## src/rtl/serial_subtract_ctrl.sv

```systemverilog
// Bit-serial subtractor controller: runs one full-subtractor cell over WIDTH bits, LSB first.
// Optional signed-overflow output is enabled by defining SERIAL_SUB_OVF_EN.
module serial_subtract_ctrl #(
    parameter  int WIDTH = 8,
    localparam int CNT_W = $clog2(WIDTH) + 1
) (
    input  logic             clk,
    input  logic             rst,
    input  logic             start,
    input  logic [WIDTH-1:0] minuend,
    input  logic [WIDTH-1:0] subtrahend,
    input  logic             inborrow,
    output logic             busy,
    output logic             done,
    output logic [WIDTH-1:0] diff,
`ifdef SERIAL_SUB_OVF_EN
    output logic             overflow,
`endif
    output logic             outborrow
);

    typedef enum logic [1:0] {IDLE, RUN, DONE} state_t;

    state_t             state_q, state_d;
    logic [WIDTH-1:0]   a_q, a_d, b_q, b_d, res_q, res_d, diff_q, diff_d;
    logic [CNT_W-1:0]   cnt_q, cnt_d;
    logic               br_q, br_d, ob_q, ob_d;
`ifdef SERIAL_SUB_OVF_EN
    logic               ovf_q, ovf_d;
`endif

    logic             abit, bbit, dbit, br_nxt, last, accept;
    logic [WIDTH-1:0] res_shift;

    // Operands shift right, so bit 0 always holds the bit being processed;
    // on the final bit it is the original MSB, which the overflow term needs.
    assign abit      = a_q[0];
    assign bbit      = b_q[0];
    assign dbit      = abit ^ bbit ^ br_q;
    assign br_nxt    = (~abit & bbit) | (~(abit ^ bbit) & br_q);
    assign res_shift = {dbit, res_q[WIDTH-1:1]};
    assign last      = (cnt_q == CNT_W'(WIDTH - 1));
    assign accept    = (state_q != RUN) && start;

    always_ff @(posedge clk) begin
        if (rst) begin
            state_q <= IDLE;
            a_q     <= '0;
            b_q     <= '0;
            res_q   <= '0;
            diff_q  <= '0;
            cnt_q   <= '0;
            br_q    <= 1'b0;
            ob_q    <= 1'b0;
`ifdef SERIAL_SUB_OVF_EN
            ovf_q   <= 1'b0;
`endif
        end else begin
            state_q <= state_d;
            a_q     <= a_d;
            b_q     <= b_d;
            res_q   <= res_d;
            diff_q  <= diff_d;
            cnt_q   <= cnt_d;
            br_q    <= br_d;
            ob_q    <= ob_d;
`ifdef SERIAL_SUB_OVF_EN
            ovf_q   <= ovf_d;
`endif
        end
    end

    always_comb begin
        state_d = state_q;
        case (state_q)
            IDLE:    if (start) state_d = RUN;
            RUN:     if (last) state_d = DONE;
            DONE:    state_d = start ? RUN : IDLE;
            default: state_d = IDLE;
        endcase
    end

    always_comb begin
        busy = (state_q == RUN);
        done = (state_q == DONE);
    end

    always_comb begin
        a_d    = a_q;
        b_d    = b_q;
        res_d  = res_q;
        diff_d = diff_q;
        cnt_d  = cnt_q;
        br_d   = br_q;
        ob_d   = ob_q;
`ifdef SERIAL_SUB_OVF_EN
        ovf_d  = ovf_q;
`endif
        if (accept) begin
            a_d   = minuend;
            b_d   = subtrahend;
            br_d  = inborrow;
            cnt_d = '0;
            res_d = '0;
        end else if (state_q == RUN) begin
            a_d   = a_q >> 1;
            b_d   = b_q >> 1;
            br_d  = br_nxt;
            cnt_d = cnt_q + CNT_W'(1);
            res_d = res_shift;
            if (last) begin
                diff_d = res_shift;
                ob_d   = br_nxt;
`ifdef SERIAL_SUB_OVF_EN
                ovf_d  = (abit != bbit) && (dbit != abit);
`endif
            end
        end
    end

    assign diff      = diff_q;
    assign outborrow = ob_q;
`ifdef SERIAL_SUB_OVF_EN
    assign overflow  = ovf_q;
`endif

endmodule
```

## config.mk

```make
export PLATFORM = ihp-sg13g2
export DESIGN_NAME = serial_subtract_ctrl
export DESIGN_NICKNAME = d
export VERILOG_FILES = /design/src/rtl/serial_subtract_ctrl.sv
export SDC_FILE = /design/constraint.sdc
export NUM_CORES = 1
export LEC_CHECK = 0
export ABC_AREA = 1
export CAP_MARGIN = 0
export CORE_ASPECT_RATIO = 1.25
export CORE_UTILIZATION = 61
export CTS_CLUSTER_DIAMETER = 200
export DETAILED_ROUTE_END_ITERATION = 10
export DONT_BUFFER_PORTS = 1
export PLACE_DENSITY = 0.81
export SETUP_SLACK_MARGIN = 0.05
export SLEW_MARGIN = 20
export SYNTH_ARGS = -nofsm -noshare
export SYNTH_HDL_FRONTEND = slang
export SYNTH_SLANG_ARGS = --single-unit
```

## constraint.sdc

```tcl
create_clock -name clk -period 0.9 [get_ports clk]
set_input_delay 0.135 -clock clk [delete_from_list [all_inputs] [get_ports clk]]
set_output_delay 0.135 -clock clk [all_outputs]
set_load 0.005 [all_outputs]
```

==> After elaboration in Yosys (flattened, before gate mapping) <==
Cells that the tools add are included.
{ "word_totals": {"register_bits": 40} }
{ "op_classes": {"n_eq_ne": 6, "n_addsub": 1, "bitwise_logic": 8, "n_reduce_logical": 6, "n_mux": 10} }
{ "op_table": {"columns": ["op", "n"], "rows": [
  ["8-bit 2-to-1 mux", 4],
  ["2-bit case mux with 3 select lines", 1],
  ["4-bit by 1-bit adder with 4-bit output, second input constant", 1],
  ["4-bit by 3-bit equality test with 1-bit output, second input constant", 1],
  ["2-bit 2-to-1 mux", 2],
  ["2-bit by 1-bit inequality test with 1-bit output, second input constant", 2],
  ["1-bit 2-to-1 mux", 3],
  ["1-bit NOT", 3],
  ["3-bit AND reduction", 1],
  ["1-bit AND", 2],
  ["2-bit by 1-bit equality test with 1-bit output, second input constant", 1],
  ["2-bit equality test, second input constant", 1],
  ["2-bit logical NOT", 1],
  ["2-bit inequality test, second input constant", 1],
  ["2-bit AND reduction", 1],
  ["2-bit nonzero test", 1],
  ["2-bit OR reduction", 1],
  ["1-bit XOR", 2],
  ["1-bit logical AND", 1],
  ["1-bit bitwise OR", 1]
]} }

==> Longest topological paths before layout <==
{ "logic_depth": {"word_depth": 6, "mapped_depth": 8} }

==> Least setup slack after synthesis <==
Ideal clock, no wire load.
{ "synth_path": {"kind": "register -> register", "from": "register state_q[0]", "to": "register a_q[5]", "arrival_time_ns": 0.694, "path_buffers": 2, "stages_incl_launch_ff": 9, "path_slack_ns": 0.084, "setup_ns": 0.122, "period_less_slack_ns": 0.816, "path_cell_list": "dfrbpq_1 inv_4 nor2_2 buf_8 nor2_2 buf_8 nand2_2 nor2b_1 nor2_1"} }
{ "synth_via": {"elab_chain_len": 3, "word_cells_on_any_way": 5, "cone_classes": "eq/ne: 2; mux: 1; reduce/logical: 2"} }
{ "synth_rtl": {"columns": ["item", "line_no", "source"], "rows": [
  ["start, declared", "24", "state_t state_q, state_d;"],
  ["start signal, assigned", "59", "state_q <= state_d;"],
  ["2-bit by 1-bit inequality test with 1-bit output", "43", "assign accept = (state_q != RUN) && start;"],
  ["1-bit logical AND", "43", null],
  ["8-bit 2-to-1 mux or 2-bit nonzero test (tied branches)", null, null],
  ["end signal, assigned", "48", "a_q <= '0;"],
  ["end signal, assigned", "60", "a_q <= a_d;"],
  ["end, declared", "25", "logic [WIDTH-1:0] a_q, a_d, b_q, b_d, res_q, res_d, diff_q, diff_d;"]
]} }
Parallel ways exist; a longest one is shown, timed or not.
A chain may end at the register's enable or synchronous reset.

==> Final worst setup path <==
{ "layout_path": {"from": "register state_q[0]", "to": "register res_q[7]"} }
{ "layout_via": {"elab_chain_len": 3, "word_cells_on_any_way": 4, "cone_classes": "eq/ne: 2; reduce/logical: 2"} }
{ "layout_rtl": {"columns": ["item", "line_no", "source"], "rows": [
  ["2-bit by 1-bit inequality test with 1-bit output", "43", null],
  ["1-bit logical AND", "43", null],
  ["2-bit OR reduction (no source line)", null, null],
  ["end signal, assigned", "62", "res_q <= res_d;"],
  ["end, declared", "25", null]
]} }
Parallel ways exist; a longest one is shown, timed or not.

==> impl_metrics.env <==
export IMPL_status="complete, but fails checks"
export IMPL_violations="hold timing, setup timing"
export IMPL_avgViaCountPerCell=5.25
export IMPL_critPathMaxFanout=3
export IMPL_critical_path_required_ns=0.98
export IMPL_slowest_delay_ns=0.20
export IMPL_critPathSlowestCell="dfrbpq_2"
export IMPL_clkLatencyLatePin_ns=0.22
export IMPL_synth_area_leader_cell="dfrbpq_1"
export IMPL_cts_tree="done"
export IMPL_ff2ff_path_depth=8
export IMPL_cts_inserted_buffers=9
export IMPL_path_cells="inv_4 > nor2_2 > buf_1 > nor2_2 > nor2_2 > buf_1 > o21ai_1 > nor2_1"
export IMPL_rows=21
export IMPL_ys_ff_latch=39
export IMPL_min_period_ns=0.991
export IMPL_maxCapViolCount=0
export IMPL_die_y_um=119
export IMPL_holdWs_ns=-0.0311
export IMPL_yosysTopAreaCellShare=0.551
export IMPL_max_freq_mhz=1010
export IMPL_routed_wirelength_um=6450
export IMPL_synth_area_sq_mm=0.00347
export IMPL_ios=31
export IMPL_area_growth_pct=24.5
export IMPL_maxSlewHeadroom=0.934
export IMPL_r2r_slack_ns=-0.09
export IMPL_die_w_um=102
export IMPL_critPathKind="flip-flop to flip-flop"
export IMPL_setup_ws_ns=-0.0908
export IMPL_nNetsFinal=323
export IMPL_drtPass1Iterations=4
export IMPL_diodes=0
export IMPL_design_area_sq_mm=0.00432
export IMPL_synthTopCellsByCount="nand2_1 (82), dfrbpq_1 (39), nor2b_1 (26)"
export IMPL_htreeDepth=3
export IMPL_synthCells=230
export IMPL_grt_pass1_vias=1516
export IMPL_finalCritPeriodShare=1.10
export IMPL_finalHoldViolCount=18
export IMPL_metal2Wirelength_um=3920
export IMPL_wl_metal3_um=2380
export IMPL_yosysMostFrequentCell="nand2_1"
export IMPL_die_area_sq_mm=0.0122
export IMPL_drv_fanout=0
export IMPL_setup_tns_ns=-0.636
export IMPL_port_buffers=0
export IMPL_wire_per_inst_um=21.4
export IMPL_drv_slew=0
export IMPL_grt_max_degree=22
export IMPL_synth_flop_cell="dfrbpq_1"
export IMPL_grt_pass1_wl_um=9160
export IMPL_vdd_ir_drop_max_mv=7.04
export IMPL_gp_congestion=0.465
export IMPL_worstReg2RegStart="state_q[0]$_SDFFE_PP0P_"
export IMPL_min_to="diff[0]$_SDFFE_PP0P_"
export IMPL_drive_above_1_share=0.219
export IMPL_reg2reg_to="res_q[7]$_SDFFE_PP0P_"
export IMPL_critPathBufInv=3
export IMPL_worstHoldPathType="primary input to flip-flop"
export IMPL_wl_metal4_um=148
export IMPL_rsz0062_at_grt="yes"
export IMPL_power_leakage_nw=89.4
export IMPL_start_util=0.655
export IMPL_cp_top_family="simple AND/OR/NAND/NOR gates"
export IMPL_timing_clock_skew_ns=0.00596
export IMPL_synth_area_per_cell_sq_um=15.1
export IMPL_setup_worst_path_start_class="flip-flop"
export IMPL_final_antenna_net_count=0
export IMPL_dpl_hpwl_um=4260
export IMPL_crit_path_end_kind="flip-flop"
export IMPL_clk_pin_slew_ns=0.04
export IMPL_antenna_found_initial=0
export IMPL_synth_area_top_cells="dfrbpq_1 (55%), nand2_1 (17%), nor2b_1 (6.8%)"
export IMPL_worst_pin_slew_ns=0.165
export IMPL_seq_area_frac_synth=0.551
export IMPL_ys_warn_count=1
export IMPL_cts_buffer_depth=2
export IMPL_clkSinkCount=39
export IMPL_worstHoldStart="rst"
export IMPL_drc=0
export IMPL_power_density_mw_per_mm2=806
export IMPL_ys_types=19
export IMPL_clk_root_buffer_cell="buf_4"
export IMPL_route_vias_total=1585
export IMPL_core_area_sq_mm=0.00530
export IMPL_setup_viol=26
export IMPL_grt_remaining_overflow=0
export IMPL_tapCellCount=0
export IMPL_place_area_sq_mm=0.00378
export IMPL_first_iter_violations=81
export IMPL_critical_path_arrival_ns=1.07
export IMPL_grt_total_usage=0.0702
export IMPL_crit_top_cell="nor2_2"
export IMPL_whs_path_depth=1
[sequential cells by signal, summed over array words and instances, names as in the netlist]
register and flops:
res_q 7, br_q 1, cnt_q 4, state_q 2, b_q 8, a_q 8, outborrow 1, diff 8
[logic make-up (layout without fill, tap and decap cells)]
group           Yosys count  in the layout  synth area share
simple gates            151            151             0.345
compound gates           21             21            0.0560
flops                    39             39             0.551
other cells               1             39           0.00209
buf+inv                  18             52            0.0461
[placed cells by master (no fill, tap or decap), types with 8 or more instances in the layout]
cell type / n
buf_4: 11
buf_8: 9
nand2_2: 13
nor2_2: 8
nor2b_1: 21
nor2_1: 20
tiehi: 39
buf_1: 16
dfrbpq_1: 37
nand3_1: 10
a21oi_1: 8
a21oi_2: 9
nand2_1: 71
inv_1: 9
[where the power goes]
part | total [mW] | internal, mW | switching (mW)
Clock | 0.743 | 0.370 | 0.374
Sequential | 2.43 | 2.41 | 0.0236
Combinational | 0.303 | 0.140 | 0.163
[worst max path at each step]
stage	from	endpoint	slack, ns	depth (start not counted)
floorplan	state_q[0]$_SDFFE_PP0P_	a_q[5]$_SDFFE_PP0P_	0.08	8
global placement	state_q[0]$_SDFFE_PP0P_	a_q[3]$_SDFFE_PP0P_	-0.03	7
detailed placement	state_q[0]$_SDFFE_PP0P_	a_q[2]$_SDFFE_PP0P_	-0.05	8
CTS	state_q[0]$_SDFFE_PP0P_	busy	0.02	4
global route	state_q[0]$_SDFFE_PP0P_	res_q[7]$_SDFFE_PP0P_	-0.16	8
finish	state_q[0]$_SDFFE_PP0P_	res_q[7]$_SDFFE_PP0P_	-0.09	8
[per-stage QoR]
step                      hold slack [ns]  setup WS [ns]  utilization  power [mW]  cells
final                             -0.0311        -0.0908        0.815        3.48    302
after global routing              -0.0473         -0.164        0.815        3.59    302
after CTS                         -0.0350         0.0199        0.769        3.42    297
after detailed placement            0.206        -0.0519        0.714        2.66    277
after global placement              0.203        -0.0322        0.714        2.65    277
after floorplan                     0.258         0.0838            -        2.62    268
[final cells by class]
| cell class | instances | area [sq um] |
|---|---|---|
| Sequential cell | 39 | 1910 |
| Multi-Input combinational cell | 172 | 1520 |
| Fill cell | 212 | 980 |
| Timing Repair Buffer | 32 | 403 |
| Tie cell | 39 | 283 |
| Clock buffer | 9 | 131 |
| Inverter | 10 | 61.7 |
| Clock inverter | 1 | 5.44 |
[routing by layer]
| layer | GRT usage | share of wire |
|---|---|---|
| Metal4 | 0 | 0.023 |
| Metal5 | 0 | 0.00093 |
| Metal2 | 0.197 | 0.61 |
| Metal3 | 0.0981 | 0.37 |
[timing repair]
action | CTS | global route
gates resized for setup | 19 | 37
hold endpoints to repair | 18 | 18
setup endpoints to repair | 35 | 39
setup buffers | 10 | 5
pin swaps | 4 | 11
(Power assumes the default switching activity.)
